`src/rtl/nand_logic_sequencer_if.sv`:
```
`default_nettype none
// ============================================================================
// Module      : nand_logic_sequencer_if
// Description : Request/response bundle between a requester and the NAND
//               logic sequencer.
//               Requester side: start, op, a, b (driven by master)
//               Sequencer side: busy, done, err, result (driven by slave)
// Revision    : 1.0 - initial release
// ============================================================================
interface nand_logic_sequencer_if #(
    parameter int WIDTH = 4
);
    logic             start;   // request, sampled only while idle
    logic [2:0]       op;      // function select, latched with start
    logic [WIDTH-1:0] a;       // operand A, latched with start
    logic [WIDTH-1:0] b;       // operand B, latched with start
    logic             busy;    // high while sequencing
    logic             done;    // one-cycle completion pulse
    logic             err;     // illegal op flag, valid from done
    logic [WIDTH-1:0] result;  // result, stable from done to next start

    modport master (
        output start,
        output op,
        output a,
        output b,
        input  busy,
        input  done,
        input  err,
        input  result
    );

    modport slave (
        input  start,
        input  op,
        input  a,
        input  b,
        output busy,
        output done,
        output err,
        output result
    );
endinterface
`default_nettype wire

```
`src/rtl/nand_logic_sequencer.sv`:
```
`default_nettype none
// ============================================================================
// Module      : nand_logic_sequencer
// Description : Serial bitwise logic unit built around a single 2-input NAND
//               cell. An FSM walks each operand bit through the NAND micro-op
//               sequence that realises the selected function, one NAND
//               evaluation per clock.
//               Ports:
//                 clk    - rising-edge clock
//                 rst_n  - asynchronous active-low reset
//                 bus    - slave side of nand_logic_sequencer_if
//                          (start/op/a/b in, busy/done/err/result out)
//               Functions (op): 0 NAND, 1 AND, 2 NOT A, 3 OR, 4 NOR,
//                               5 XOR, 6 XNOR, 7 illegal (err with done)
// Revision    : 1.0 - initial release
// ============================================================================
module nand_logic_sequencer #(
    parameter int WIDTH = 4
) (
    input  logic                       clk,
    input  logic                       rst_n,
    nand_logic_sequencer_if.slave      bus
);

    // ------------------------------------------------------------------------
    // Constants
    // ------------------------------------------------------------------------
    localparam int c_IDX_W = (WIDTH > 1) ? $clog2(WIDTH) : 1;
    localparam logic [c_IDX_W-1:0] c_LAST_BIT = c_IDX_W'(WIDTH - 1);

    localparam logic [0:0] c_IDLE = 1'b0;
    localparam logic [0:0] c_RUN  = 1'b1;

    // NAND operand sources
    localparam logic [2:0] c_SRC_A = 3'd0;
    localparam logic [2:0] c_SRC_B = 3'd1;
    localparam logic [2:0] c_SRC_T = 3'd2;
    localparam logic [2:0] c_SRC_U = 3'd3;
    localparam logic [2:0] c_SRC_V = 3'd4;

    // NAND destination: a temporary, or the result bit (final step of a bit)
    localparam logic [1:0] c_DST_T = 2'd0;
    localparam logic [1:0] c_DST_U = 2'd1;
    localparam logic [1:0] c_DST_V = 2'd2;
    localparam logic [1:0] c_DST_R = 2'd3;

    // ------------------------------------------------------------------------
    // Registers
    // ------------------------------------------------------------------------
    logic [0:0]         r_state;
    logic [WIDTH-1:0]   r_a;
    logic [WIDTH-1:0]   r_b;
    logic [2:0]         r_op;
    logic [c_IDX_W-1:0] r_idx;
    logic [2:0]         r_step;
    logic               r_t;
    logic               r_u;
    logic               r_v;
    logic [WIDTH-1:0]   r_result;
    logic               r_err;
    logic               r_done;

    // ------------------------------------------------------------------------
    // Combinational signals
    // ------------------------------------------------------------------------
    logic [0:0] w_state_nxt;
    logic       w_run;
    logic       w_accept;
    logic [2:0] w_src_x;
    logic [2:0] w_src_y;
    logic [1:0] w_dst;
    logic [2:0] w_last_step_idx;
    logic       w_illegal;
    logic       w_a_bit;
    logic       w_b_bit;
    logic       w_x;
    logic       w_y;
    logic       w_nand;
    logic       w_step_last;
    logic       w_bit_last;
    logic       w_done_nxt;

    assign w_run    = (r_state == c_RUN);
    assign w_accept = (r_state == c_IDLE) && bus.start;
    assign w_a_bit  = r_a[r_idx];
    assign w_b_bit  = r_b[r_idx];

    // ------------------------------------------------------------------------
    // FSM: state register
    // ------------------------------------------------------------------------
    always_ff @(posedge clk or negedge rst_n) begin
        if (!rst_n) begin
            r_state <= c_IDLE;
        end else begin
            r_state <= w_state_nxt;
        end
    end

    // ------------------------------------------------------------------------
    // FSM: next-state logic
    // ------------------------------------------------------------------------
    always_comb begin
        w_state_nxt = r_state;
        case (r_state)
            c_IDLE: begin
                if (bus.start) begin
                    w_state_nxt = c_RUN;
                end
            end
            default: begin
                // Leave RUN on the final micro-op of the top bit, or at once
                // for an illegal op.
                if (w_done_nxt) begin
                    w_state_nxt = c_IDLE;
                end
            end
        endcase
    end

    // ------------------------------------------------------------------------
    // FSM: output / micro-op decode
    // Each (op, step) pair selects the two NAND inputs and where the NAND
    // output lands. Temporaries are registers, so a step reads the values
    // written by earlier steps of the same bit.
    // ------------------------------------------------------------------------
    always_comb begin
        w_src_x         = c_SRC_A;
        w_src_y         = c_SRC_B;
        w_dst           = c_DST_R;
        w_last_step_idx = 3'd0;
        w_illegal       = 1'b0;

        case (r_op)
            3'd0: begin
                // NAND: r = nand(a,b)
            end
            3'd1: begin
                // AND: t = nand(a,b); r = nand(t,t)
                w_last_step_idx = 3'd1;
                if (r_step == 3'd0) begin
                    w_dst = c_DST_T;
                end else begin
                    w_src_x = c_SRC_T;
                    w_src_y = c_SRC_T;
                end
            end
            3'd2: begin
                // NOT A: r = nand(a,a)
                w_src_y = c_SRC_A;
            end
            3'd3: begin
                // OR: t = nand(a,a); u = nand(b,b); r = nand(t,u)
                w_last_step_idx = 3'd2;
                case (r_step)
                    3'd0:    begin w_src_x = c_SRC_A; w_src_y = c_SRC_A; w_dst = c_DST_T; end
                    3'd1:    begin w_src_x = c_SRC_B; w_src_y = c_SRC_B; w_dst = c_DST_U; end
                    default: begin w_src_x = c_SRC_T; w_src_y = c_SRC_U; end
                endcase
            end
            3'd4: begin
                // NOR: OR into t, then r = nand(t,t)
                w_last_step_idx = 3'd3;
                case (r_step)
                    3'd0:    begin w_src_x = c_SRC_A; w_src_y = c_SRC_A; w_dst = c_DST_T; end
                    3'd1:    begin w_src_x = c_SRC_B; w_src_y = c_SRC_B; w_dst = c_DST_U; end
                    3'd2:    begin w_src_x = c_SRC_T; w_src_y = c_SRC_U; w_dst = c_DST_T; end
                    default: begin w_src_x = c_SRC_T; w_src_y = c_SRC_T; end
                endcase
            end
            3'd5: begin
                // XOR: t = nand(a,b); u = nand(a,t); v = nand(b,t); r = nand(u,v)
                w_last_step_idx = 3'd3;
                case (r_step)
                    3'd0:    begin w_src_x = c_SRC_A; w_src_y = c_SRC_B; w_dst = c_DST_T; end
                    3'd1:    begin w_src_x = c_SRC_A; w_src_y = c_SRC_T; w_dst = c_DST_U; end
                    3'd2:    begin w_src_x = c_SRC_B; w_src_y = c_SRC_T; w_dst = c_DST_V; end
                    default: begin w_src_x = c_SRC_U; w_src_y = c_SRC_V; end
                endcase
            end
            3'd6: begin
                // XNOR: XOR into t, then r = nand(t,t)
                w_last_step_idx = 3'd4;
                case (r_step)
                    3'd0:    begin w_src_x = c_SRC_A; w_src_y = c_SRC_B; w_dst = c_DST_T; end
                    3'd1:    begin w_src_x = c_SRC_A; w_src_y = c_SRC_T; w_dst = c_DST_U; end
                    3'd2:    begin w_src_x = c_SRC_B; w_src_y = c_SRC_T; w_dst = c_DST_V; end
                    3'd3:    begin w_src_x = c_SRC_U; w_src_y = c_SRC_V; w_dst = c_DST_T; end
                    default: begin w_src_x = c_SRC_T; w_src_y = c_SRC_T; end
                endcase
            end
            default: begin
                w_illegal = 1'b1;
            end
        endcase

        case (w_src_x)
            c_SRC_A: w_x = w_a_bit;
            c_SRC_B: w_x = w_b_bit;
            c_SRC_T: w_x = r_t;
            c_SRC_U: w_x = r_u;
            default: w_x = r_v;
        endcase

        case (w_src_y)
            c_SRC_A: w_y = w_a_bit;
            c_SRC_B: w_y = w_b_bit;
            c_SRC_T: w_y = r_t;
            c_SRC_U: w_y = r_u;
            default: w_y = r_v;
        endcase

        // The one shared NAND cell
        w_nand = ~(w_x & w_y);

        w_step_last = (r_step == w_last_step_idx);
        w_bit_last  = (r_idx == c_LAST_BIT);
        w_done_nxt  = w_run && (w_illegal || (w_step_last && w_bit_last));
    end

    // ------------------------------------------------------------------------
    // Datapath: operand latch, temporaries, counters, outputs
    // ------------------------------------------------------------------------
    always_ff @(posedge clk or negedge rst_n) begin
        if (!rst_n) begin
            r_a      <= '0;
            r_b      <= '0;
            r_op     <= 3'd0;
            r_idx    <= '0;
            r_step   <= 3'd0;
            r_t      <= 1'b0;
            r_u      <= 1'b0;
            r_v      <= 1'b0;
            r_result <= '0;
            r_err    <= 1'b0;
            r_done   <= 1'b0;
        end else begin
            r_done <= w_done_nxt;

            if (w_accept) begin
                r_a      <= bus.a;
                r_b      <= bus.b;
                r_op     <= bus.op;
                r_idx    <= '0;
                r_step   <= 3'd0;
                r_t      <= 1'b0;
                r_u      <= 1'b0;
                r_v      <= 1'b0;
                r_result <= '0;
                r_err    <= 1'b0;
            end else if (w_run) begin
                if (w_illegal) begin
                    // No NAND work; result stays cleared from accept.
                    r_err <= 1'b1;
                end else begin
                    case (w_dst)
                        c_DST_T: r_t <= w_nand;
                        c_DST_U: r_u <= w_nand;
                        c_DST_V: r_v <= w_nand;
                        default: r_result[r_idx] <= w_nand;
                    endcase

                    if (w_step_last) begin
                        r_step <= 3'd0;
                        // Hold on the top bit so the index never wraps.
                        if (!w_bit_last) begin
                            r_idx <= r_idx + 1'b1;
                        end
                    end else begin
                        r_step <= r_step + 3'd1;
                    end
                end
            end
        end
    end

    // ------------------------------------------------------------------------
    // Outputs
    // ------------------------------------------------------------------------
    assign bus.busy   = w_run;
    assign bus.done   = r_done;
    assign bus.err    = r_err;
    assign bus.result = r_result;

endmodule
`default_nettype wire
```
`src/flat_wrapper.sv`:
```
// flat-port wrapper written by rule: the top's interface ports become plain ports
module nand_logic_sequencer_flat 
#(
    parameter int WIDTH = 4
)
  (clk, rst_n, bus_start, bus_op, bus_a, bus_b, bus_busy, bus_done, bus_err, bus_result);
  nand_logic_sequencer_if #(.WIDTH(WIDTH)) bus_i ();
  input  logic clk;
  input  logic rst_n;
  input wire logic [$bits(bus_i.start)-1:0] bus_start;
  input wire logic [$bits(bus_i.op)-1:0] bus_op;
  input wire logic [$bits(bus_i.a)-1:0] bus_a;
  input wire logic [$bits(bus_i.b)-1:0] bus_b;
  output wire logic [$bits(bus_i.busy)-1:0] bus_busy;
  output wire logic [$bits(bus_i.done)-1:0] bus_done;
  output wire logic [$bits(bus_i.err)-1:0] bus_err;
  output wire logic [$bits(bus_i.result)-1:0] bus_result;
  assign bus_i.start = bus_start;
  assign bus_i.op = bus_op;
  assign bus_i.a = bus_a;
  assign bus_i.b = bus_b;
  assign bus_busy = bus_i.busy;
  assign bus_done = bus_i.done;
  assign bus_err = bus_i.err;
  assign bus_result = bus_i.result;
  nand_logic_sequencer #(.WIDTH(WIDTH)) u_core (.clk(clk), .rst_n(rst_n), .bus(bus_i));
endmodule
```
`config.mk`:
```
export PLATFORM = ihp-sg13g2
export DESIGN_NAME = nand_logic_sequencer_flat
export DESIGN_NICKNAME = d
export VERILOG_FILES = /design/src/rtl/nand_logic_sequencer_if.sv /design/src/rtl/nand_logic_sequencer.sv /design/src/flat_wrapper.sv
export SDC_FILE = /design/constraint.sdc
export NUM_CORES = 1
export LEC_CHECK = 0
export CAP_MARGIN = 20
export CORE_MARGIN = 35
export CORE_UTILIZATION = 38
export DETAILED_ROUTE_END_ITERATION = 7
export DONT_BUFFER_PORTS = 1
export PLACE_DENSITY = 0.57
export SETUP_SLACK_MARGIN = 0.15
export SYNTH_ARGS = -nofsm -noshare
export SYNTH_HDL_FRONTEND = slang
export SYNTH_SLANG_ARGS = --single-unit
```
`constraint.sdc`:
```
create_clock -name clk -period 3.4 [get_ports clk]
set_input_delay 0.34 -clock clk [delete_from_list [all_inputs] [get_ports clk]]
set_output_delay 0.34 -clock clk [all_outputs]
set_load 0.02 [all_outputs]
```
* Word-level counts from Yosys, hierarchy flattened
Cells that the tools add are included.
** Storage, ports and cells
- Bits in registers :: 26
- Bits of input ports :: 14
- Logic and storage cells :: 131
- Output and inout port bits :: 7
** Operators by class
- Equality and inequality tests :: 22
- Order comparisons :: 2
- Reduce and logical (&&, ||, !) cells :: 31
- Muxes and demuxes :: 59
- Add/sub/neg operators :: 2
- Bitwise logic cells :: 3
** Operator list (number)
- $eq 3x2->1 const B :: 8
- $pmux 2 s3 :: 4
- $pmux 3 s4 :: 2
- $mux 1 :: 22
- $pmux 2 s2 :: 5
- $pmux 3 s6 :: 1
- $mux 2 :: 8
- $mux 4 :: 4
- $eq 3x1->1 const B :: 4
- $logic_not 3->1 :: 4
- $mux 3 :: 4
- $pmux 3 s2 :: 2
- $reduce_and 3->1 :: 4
- $reduce_bool 2->1 :: 6
- $reduce_or 2->1 :: 6
- $pmux 2 s5 :: 1
- $eq 3x3->1 const B :: 3
- $pmux 1 s4 :: 2
- $reduce_or 7->1 :: 1
- $ne 2x1->1 const B :: 3
- $bmux 1 s2 :: 2
- $bwmux 4 :: 1
- $eq 2x2->1 const B :: 2
- $logic_and 1x1->1 :: 4
- 14 further kinds :: 16

* Logic depth before layout (Yosys ltp)
Gate-level depths: netlist of run 1.
- Depth in word-level cells :: 13
- Depth in mapped cells :: 9
- Gate-level depth less buffers :: 7

* Worst setup path after synthesis of run 1
Ideal clock, no wire load.
- Kind :: flip-flop to flip-flop
- From :: register u_core.r_op[0]
- To :: register u_core.r_result[0] (netlist: u_core.bus.result[0])
- Stages on the path, launching flop included :: 7
- Data arrival time :: 1.157 ns
- Setup time :: 0.131 ns
- Setup slack :: 2.112 ns
- Clock period less this slack :: 1.288 ns
- Cells stage by stage :: dfrbpq_1 -> buf_4 -> nor3_1 -> a221oi_1 -> mux4_1 -> nor3_2 -> a21oi_1
** On the way
- Cells in the longest elaborated chain, start to end :: 12
** RTL lines
- start: declaration :: RTL line nand_logic_sequencer.sv:53 : logic [2:0] r_op;
- start signal: assignment :: RTL line nand_logic_sequencer.sv:242 : r_op <= bus.op;
- $eq 3x2->1 / $eq 3x3->1 (equally long branches) :: RTL line nand_logic_sequencer.sv:133 : case (r_op)
- $reduce_or 2->1 (no line)
- $pmux 3 s4 :: RTL line nand_logic_sequencer.sv:133
- $eq 3x2->1, or another cell as far along :: RTL line nand_logic_sequencer.sv:196 : case (w_src_x)
- $pmux 1 s4 :: RTL line nand_logic_sequencer.sv:196
- $and 1x1->1 :: RTL line nand_logic_sequencer.sv:213 : w_nand = ~(w_x & w_y);
- $not 1->1 :: RTL line nand_logic_sequencer.sv:213
- $bwmux 4 :: RTL line nand_logic_sequencer.sv:259 : default: r_result[r_idx] <= w_nand;
- $mux 4 :: RTL line nand_logic_sequencer.sv:255 : case (w_dst)
- $mux 4 :: RTL line nand_logic_sequencer.sv:251 : if (w_illegal) begin
- $mux 4 :: RTL line nand_logic_sequencer.sv:250 : end else if (w_run) begin
- $mux 4 :: RTL line nand_logic_sequencer.sv:239 : if (w_accept) begin
- end signal: indexed assignment :: RTL line nand_logic_sequencer.sv:259
- end: declaration :: RTL line nand_logic_sequencer.sv:59 : logic [WIDTH-1:0] r_result;
Several ways; a longest one is shown, not always the timed one. The select of a mux whose other input is x is not followed.
A chain may end at the register's enable or synchronous reset.

* Worst setup path after layout of run 1
- From :: register u_core.r_op[1]
- To :: register u_core.r_result[1] (netlist: u_core.bus.result[1])
The elaborated chain is that of the path after synthesis.

==> qor.csv, run 1 <==
metric,value,unit
seqPwrFrac,0.496,
max_stage_delay,250,ps
cp_max_fo,8,
drive_gt1_frac,0.0612,
startpoint_type,flip-flop,
metal4WireLength,192,um
antenna_found_initial,0,
required,3460,ps
skew,5.44,ps
io-pin-count,21,
fp.dieArea,25400,sq um
crit_cells,9,
ff2ff_path_depth,9,
fin_crit,1670,ps
rsz0062_at_grt,false,
p_int,0.941,mW
routabilityCongestion,0.496,
post-cts-setup-buffers,0,
ff2ff_setup_slack,1730,ps
endpoint,u_core.bus.result[1],
r2r-end,u_core.bus.result[1],
start_util,0.409,
timing.fmax,600,MHz
path_buf_inv,2,
antenna_cells,0,
synth_top_flop_cell,dfrbpq_1,
clockPowerShare,0.083,
comb_power_share,0.421,
finalCritPeriodShare,0.490,
via_per_inst,7.18,
netSwitchingPower,0.517,mW
regArea,1270,sq um
grt_max_degree,27,
n_fill_cell,474,
cp_cell_sequence,buf_1 > buf_1 > nand2b_1 > nor4_1 > o21ai_1 > o21ai_1 > a221oi_1 > nor3_2 > a21oi_1,
worstSetupPathType,reg -> reg,
dr_wl_metal3,2.32,mm
synth_area_leaders,"dfrbpq_1, o21ai_1, a21oi_1",
yosysWarnings,1,
dr_total_vias,1408,
critPathTopFamily,simple AND/OR/NAND/NOR gates,
antenna_left,0,
ys_seq_elements,26,
fin_util,0.405,
fanout_violations,0,
clock_sinks,26,
hp-class,in -> reg,
hold_viol,0,
finalSetupTns,0,ps
p_sw_frac,0.355,
relSlewSlack,0.846,
nWellTaps,0,
r2r_start,u_core.r_op[1],
leakage,285,nW
cts_max_path_buffers,2,
metal2_length,3.15,mm
cts_tree,done,
gr-usage-all-layers,0.0295,
cts_resized,0,
dpl.hpwl,4.52,mm
finalNetCount,210,
yosys.area.top_type_share,0.419,
die_h,159,um
drc,0,
status,"complete, no violations",
drt_iter0_markers,100,
wirelength,5.66,mm
grt_pass1_wl,8.74,mm
drt-pass1-iter-count,4,
syn_avg_cell_area,16.1,sq um
worstMarginPinSlew,387,ps
irDropWorstVdd,0.00241,V
multi_input_area,1510,sq um
clk_pin_slew,50,ps
cts_hold_buf,0,
crit_path_start,u_core.r_op[1],
cts_made_buffers,5,
cts-htree-levels,2,
io_buffer_count,0,
core_area,7420,sq um
wl_per_cell,28.9,um
finalSetupViolCount,0,
cts-root-buf,buf_4,
synth_area,3040,sq um
synth.distinct_cells,33,
critPathArrivalTime,1730,ps
synth_nets,203,
slowest_stage,nor4_1,
slew_viol_final,0,
die_w,159,um
netlist_instances,189,
clock_latency,200,ps
ys_seq_area_frac,0.419,
syn_to_final_growth,-0.955,%
core.rowCount,22,
synth_top_cell_by_area,dfrbpq_1,
cp-end-kind,flip-flop,
power_density,484,nW/um^2
grt.overflow.total,0,
grt_pass1_vias,1312,
cap_viol_max_count,0,
[synthesized netlist by cell type, drive strengths merged (6+ instances only)]
library cell,count
a21oi,18
a221oi,6
buf,11
dfrbpq,26
inv,11
mux2,9
nand2,13
nand2b,8
nand3,6
nor2,16
nor3,8
o21ai,25
[layout make-up]
class | count | share of cell area
multi-input combinational | 141 | 0.502
timing repair buffer | 11 | 0.0265
sequential | 26 | 0.423
clock inverter | 2 | 0.00362
clock buffer | 5 | 0.0241
inverter | 11 | 0.0211
[flip-flops by register name, indices dropped and copies added, names as in the netlist, 2 cells and up]
signal	count
u_core.bus.result	4
u_core.r_a	4
u_core.r_b	4
u_core.r_op	3
u_core.r_step	3
u_core.r_idx	2
[cells in the final DEF (no fill, tap or decap), types with 2 or more instances in the layout]
cell type  count
buf_4          5
o21ai_1       25
xnor2_1        2
inv_2          2
nor4_1         4
nand2b_1       7
mux4_1         3
dfrbpq_1      26
nand3_1        6
nor2_2         2
nand2_1       12
inv_1         11
a21oi_1       18
mux2_1         9
a221oi_1       6
or3_1          2
a22oi_1        3
a21o_1         3
nor2b_1        3
buf_1         11
nor2_1        14
and2_1         3
nor3_1         7
nand3b_1       2
or2_1          5
[through the flow]
| step | std cells | worst slack (ps) | cell area (sq um) | hold WS (ps) | total power [mW] |
|---|---|---|---|---|---|
| floorplan | 189 | 2110 | 3040 | 268 | 1.26 |
| global placement | 189 | 1830 | 2930 | 288 | 1.33 |
| detailed placement | 189 | 1780 | 2930 | 290 | 1.34 |
| CTS | 196 | 1750 | 3010 | 229 | 1.46 |
| global route | 196 | 1610 | 3010 | 217 | 1.55 |
| finish | 196 | 1730 | 3010 | 233 | 1.46 |
[power by group through the flow]
stage	registers [mW]	logic [mW]	clock network, mW
4_1_cts	0.729	0.611	0.123
2_1_floorplan	0.684	0.575	0
3_5_place_dp	0.735	0.608	0
5_1_grt	0.743	0.677	0.133
3_3_place_gp	0.731	0.597	0
6_report	0.724	0.614	0.120
[kinds of logic after synthesis]
family,Yosys count,share of synthesized area
AND/OR/NAND/NOR,72,0.216
XOR/XNOR,2,0.00955
flip-flops,26,0.419
multiplexers,12,0.0913
AO/OA/AOI/OAI,55,0.180
buffers and inverters,22,0.0842
[worst min-delay path by stage]
| stage | from | end | slack [ps] | depth (start not counted) |
|---|---|---|---|---|
| global route | bus_op[0] | u_core.r_op[0] | 220 | 2 |
| floorplan | u_core.r_v | u_core.r_v | 270 | 2 |
| CTS | bus_op[0] | u_core.r_op[0] | 230 | 2 |
| finish | bus_op[2] | u_core.r_op[2] | 230 | 2 |
| detailed placement | u_core.r_v | u_core.r_v | 290 | 2 |
| global placement | u_core.r_v | u_core.r_v | 290 | 2 |
[per-layer routing]
metal,track usage,part of all wire,vias up
Metal3,0.0443,0.41,52
Metal4,0,0.034,0
Metal1,-,-,711
Metal5,0,0,-
Metal2,0.0775,0.56,645
(Power assumes the default switching activity.)
==> inputs of run 2 (changes only) <==
Settings changed: ABC_AREA set to 1.
Clock period 3.4 ns to 1.6 ns, I/O delays scaled along.
==> run 2 against run 1 <==
First-iteration DRC count is 44% lower. Via count decreased by 1.8%. Worst hold slack got worse by 170 ps. Routed wire length shrank 4.2%. Sequential share of layout area decreased by 0.38 points. Non-clock buffer count shrank 8. Setup slack worse by 1400 ps. Fmax is 28% higher. Critical path depth is 1 higher. Clock-buffer cell count stayed put. Final cell count rose by 16%. Register-to-register slack got worse by 1400 ps. Critical path type unchanged.
==> qor.csv, run 2 <==
metric,value,unit
status,"complete, no violations",
yosysMostFrequentCell,nand2_1,
final_common_cell,nand2_1,
cts_tree,done,
drt-pass1-iter-count,4,
cp_max_fo,7,
dr_total_vias,1382,
antenna_cells,0,
place_inst,221,
clock_sinks,26,
clk_pin_slew,50,ps
critPathArrivalTime,1380,ps
relSlewSlack,0.902,
dpl-instance-area,2950,sq um
mostFrequentLayoutCells,"nand2_1, inv_1, dfrbpq_1",
die_h,158,um
cts_resized,0,
core.rowCount,22,
netlist_top_cells_count,"nand2_1, inv_1, dfrbpq_1",
cp-end-kind,flip-flop,
fin_area,3040,sq um
cts-root-buf,buf_4,
synth_area,2960,sq um
finalSetupTns,0,ps
post-cts-setup-buffers,0,
n_fill_cell,481,
grt.overflow.total,0,
drc,0,
required,1670,ps
drive_gt1_frac,0.127,
startpoint_type,flip-flop,
grt_pass1_vias,1400,
cts_hold_buf,0,
skew,2.61,ps
cts-htree-levels,2,
grt_pass1_wl,8.40,mm
gr-usage-all-layers,0.0300,
cts_made_buffers,5,
worstSetupPathType,reg -> reg,
fin_crit,1300,ps
finalCritPeriodShare,0.814,
synth_top_cell_by_area,dfrbpq_1,
antenna_found_initial,0,
cts_max_path_buffers,2,
die_w,158,um
synth_top_flop_cell,dfrbpq_1,
synth_nets,235,
fp.dieArea,25100,sq um
finalNetCount,242,
start_util,0.406,
wl_per_cell,23.8,um
clock_latency,190,ps
core_area,7300,sq um
io_buffer_count,0,
syn_to_final_growth,2.51,%
yosys.area.top_type_share,0.430,
nWellTaps,0,
wirelength,5.42,mm
drt_iter0_markers,56,
routabilityCongestion,0.485,
hp-class,in -> async,
grt_max_degree,27,
rsz0062_at_grt,false,
synth_area_leaders,"dfrbpq_1, nand2_1, a21oi_1",
final_cell_count_no_fill,228,
antenna_left,0,
finalSetupViolCount,0,
syn_avg_cell_area,13.4,sq um
io-pin-count,21,
ys_seq_area_frac,0.430,
ys_seq_elements,26,
slew_viol_final,0,
yosysWarnings,1,
cap_viol_max_count,0,
netlist_instances,221,
synth.distinct_cells,25,
via_per_inst,6.06,
timing.fmax,768,MHz
worstMarginPinSlew,245,ps
fin_util,0.416,
dpl.hpwl,4.29,mm
fanout_violations,0,
hold_viol,0,
## run 2: layer usage
metal	wire length (um)	part of all wire	track usage	vias to the layer above
Metal3	2530	0.47	0.0516	26
Metal2	2700	0.50	0.0704	615
Metal5	0	0	0	-
Metal4	195	0.036	0	0
Metal1	-	-	-	741
## run 2: worst paths after layout
path / cells past startpoint / to / start / slack, ps
worst max-delay path: 10 / u_core.bus.result[1] / u_core.r_step[0] / 300
worst min-delay path: 0 / u_core.bus.result[0] / rst_n / 60
worst max register to register: 10 / u_core.bus.result[1] / u_core.r_step[0] / 300
worst min register to register: 2 / u_core.r_b[3] / u_core.r_b[3] / 290
max in group asynchronous: 0 / u_core.r_op[0] / rst_n / 1510
min in group clk: 2 / u_core.r_op[1] / bus_op[1] / 70
## run 2: critical path: stages, from the launching register on
cell	delay, ps
dfrbpq_1	250
inv_1	160
nand2_2	80
nand3_1	120
nand3_1	130
nand2_1	90
nand2_2	40
a21oi_2	60
nor2_2	140
nor3_1	70
nor2b_1	60
## run 2: layout make-up
cell class                      instances  area [sq um]  share of cell area
Clock buffer                            5          72.6              0.0239
Clock inverter                          2          10.9             0.00358
Inverter                               33           194              0.0639
Multi-Input combinational cell        159          1460               0.481
Sequential cell                        26          1270               0.419
Timing Repair Buffer                    3          25.4             0.00836
## run 2: metrics by stage
step	hold slack (ps)	setup WS [ps]
3_5_place_dp	275	310
5_1_grt	62.9	145
2_1_floorplan	257	514
4_1_cts	67.6	289
3_3_place_gp	275	311
6_report	62.1	298
## run 2: cell families (layout without fill, tap and decap cells)
kind of cell	count (synthesis)	in the layout	synth area share
muxes	6	6	0.0367
DFF	26	26	0.430
xor gates and xnor gates	3	3	0.0147
AOI/OAI and AO/OA	32	32	0.103
buffers and inverters	36	43	0.0790
and+or+nand+nor	118	118	0.337
Power of run 2 is not shown: default switching activity piles up to over one toggle a cycle in this logic, so the estimate is an artifact.
==> inputs of run 3 (changes only) <==
Settings changed: PLACE_DENSITY 0.57 to 0.59.
Clock period 1.6 ns to 1.18 ns, I/O delays scaled along.
==> run 3 against run 2 <==
The flow now finishes with violations (setup timing). Fmax rose by 3.8%. Register-to-register slack got worse by 370 ps. Core utilization rose by 7.6 points. Design area rose by 18%. Sequential cell count did not move. Sequential share of layout area fell by 6.2 points. Global-route usage rose by 0.32 points. Clock-buffer cell count did not move. Critical path depth did not move. Via count rose by 8.0%. Critical path type unchanged. Largest cell class unchanged.
==> qor.csv, run 3 (synthesis gave the netlist of run 2 again) <==
metric,value,unit
finalSetupViolCount,11,
dpl.hpwl,4.59,mm
start_util,0.406,
status,finished with violations,
metal2_length,3.23,mm
cts_made_buffers,5,
drive_gt1_frac,0.255,
startpoint_type,flip-flop,
die_w,158,um
cap_viol_max_count,0,
critical_path.most_common_cell,nand2_2,
ff2ff_setup_slack,-70,ps
die_h,158,um
worstMarginPinSlew,216,ps
clk_pin_slew,50,ps
cts-htree-levels,2,
grt.overflow.total,0,
violations,setup timing,
final_common_cell,buf_1,
worstSetupPathType,reg -> reg,
slowest_stage,dfrbpq_2,
timing.fmax,797,MHz
place_inst,250,
dr_wl_metal3,2.65,mm
n_fill_cell,469,
syn_to_final_growth,21.2,%
antenna_cells,0,
ff2ff_path_depth,10,
dr_total_vias,1492,
grt_pass1_wl,9.43,mm
layout_setup_ws,-74.4,ps
cp_max_fo,8,
metal4WireLength,142,um
mostFrequentLayoutCells,"buf_1, nand2_1, inv_1",
clock_latency,190,ps
relSlewSlack,0.914,
routabilityCongestion,0.486,
nWellTaps,0,
grt_pass1_vias,1546,
rsz0062_at_grt,true,
hp-class,in -> async,
required,1250,ps
critPathArrivalTime,1330,ps
crit_cells,10,
wl_per_cell,22.0,um
wirelength,6.03,mm
drt_iter0_markers,89,
cts-root-buf,buf_4,
io-pin-count,21,
skew,4.75,ps
antenna_found_initial,0,
path_buf_inv,2,
max_stage_delay,240,ps
finalCritPeriodShare,1.06,
core.rowCount,22,
hold_viol,0,
clock_sinks,26,
antenna_left,0,
critPathTopFamily,simple AND/OR/NAND/NOR gates,
slew_viol_final,0,
fp.dieArea,25100,sq um
io_buffer_count,0,
cts_tree,done,
cp-end-kind,flip-flop,
grt_max_degree,27,
drt-pass1-iter-count,4,
cp_cell_sequence,nand2_2 > nor2_2 > buf_1 > nand2_2 > nand4_1 > inv_2 > nor2_2 > nand2_2 > a21oi_1 > nor2b_1,
gr-usage-all-layers,0.0333,
via_per_inst,5.45,
fin_crit,1250,ps
core_area,7300,sq um
final_cell_count_no_fill,274,
finalSetupTns,-560,ps
highest_layer,Metal4,
drc,0,
cts_max_path_buffers,2,
fanout_violations,0,
finalNetCount,288,
## run 3: cell types whose count changed in the layout (fill, tap and decap cells not counted), moves of 3 or more
cell,previous run,this run
inv_2,5,8
dfrbpq_2,0,6
a21oi_2,3,9
inv_1,29,25
dfrbpq_1,26,20
nor3_1,11,2
nand2_1,43,30
buf_1,1,46
a21oi_1,19,13
nand2_2,5,18
buf_8,0,3
nor3_2,1,10
## run 3: area by class of cell
type | instances | area [sq um] | share of cell area
multi-input cells | 159 | 1610 | 0.449
flip-flops and latches | 26 | 1280 | 0.358
repair buffers | 49 | 405 | 0.113
inverters | 33 | 205 | 0.0571
clock buffers | 5 | 72.6 | 0.0202
clock inverters | 2 | 10.9 | 0.00303
## run 3: final timing paths
kind                                 from              endpoint
setup / recovery           u_core.r_op[1]  u_core.bus.result[0]
hold / removal                      rst_n      u_core.r_step[0]
setup reg to reg           u_core.r_op[1]  u_core.bus.result[0]
hold reg to reg             u_core.r_b[1]         u_core.r_b[1]
max in group asynchronous           rst_n         u_core.r_b[3]
min in group clk                bus_op[1]        u_core.r_op[1]
## run 3: layer usage
layer,global-route usage,vias to the layer above
Metal1,-,843
Metal2,0.0821,633
Metal3,0.0539,16
Metal4,0,0
Metal5,0,-
## run 3: stage by stage
stage / utilization / hold slack, ps / setup WS (ps) / cell area (sq um)
CTS: 0.485 / 21.9 / -29.4 / 3540
floorplan: - / 215 / 120 / 2970
detailed placement: 0.433 / 237 / -40.7 / 3160
finish: 0.492 / 20.4 / -74.4 / 3590
global placement: 0.433 / 233 / -50.2 / 3160
global route: 0.492 / 15.4 / -177 / 3590
## run 3: timing repair
item	in CTS	in global routing
pin swaps	18	5
hold buffers	0	0
setup buffers	12	5
setup endpoints to repair	14	14
resized for setup	37	2
Power of run 3 is left out for the same reason.
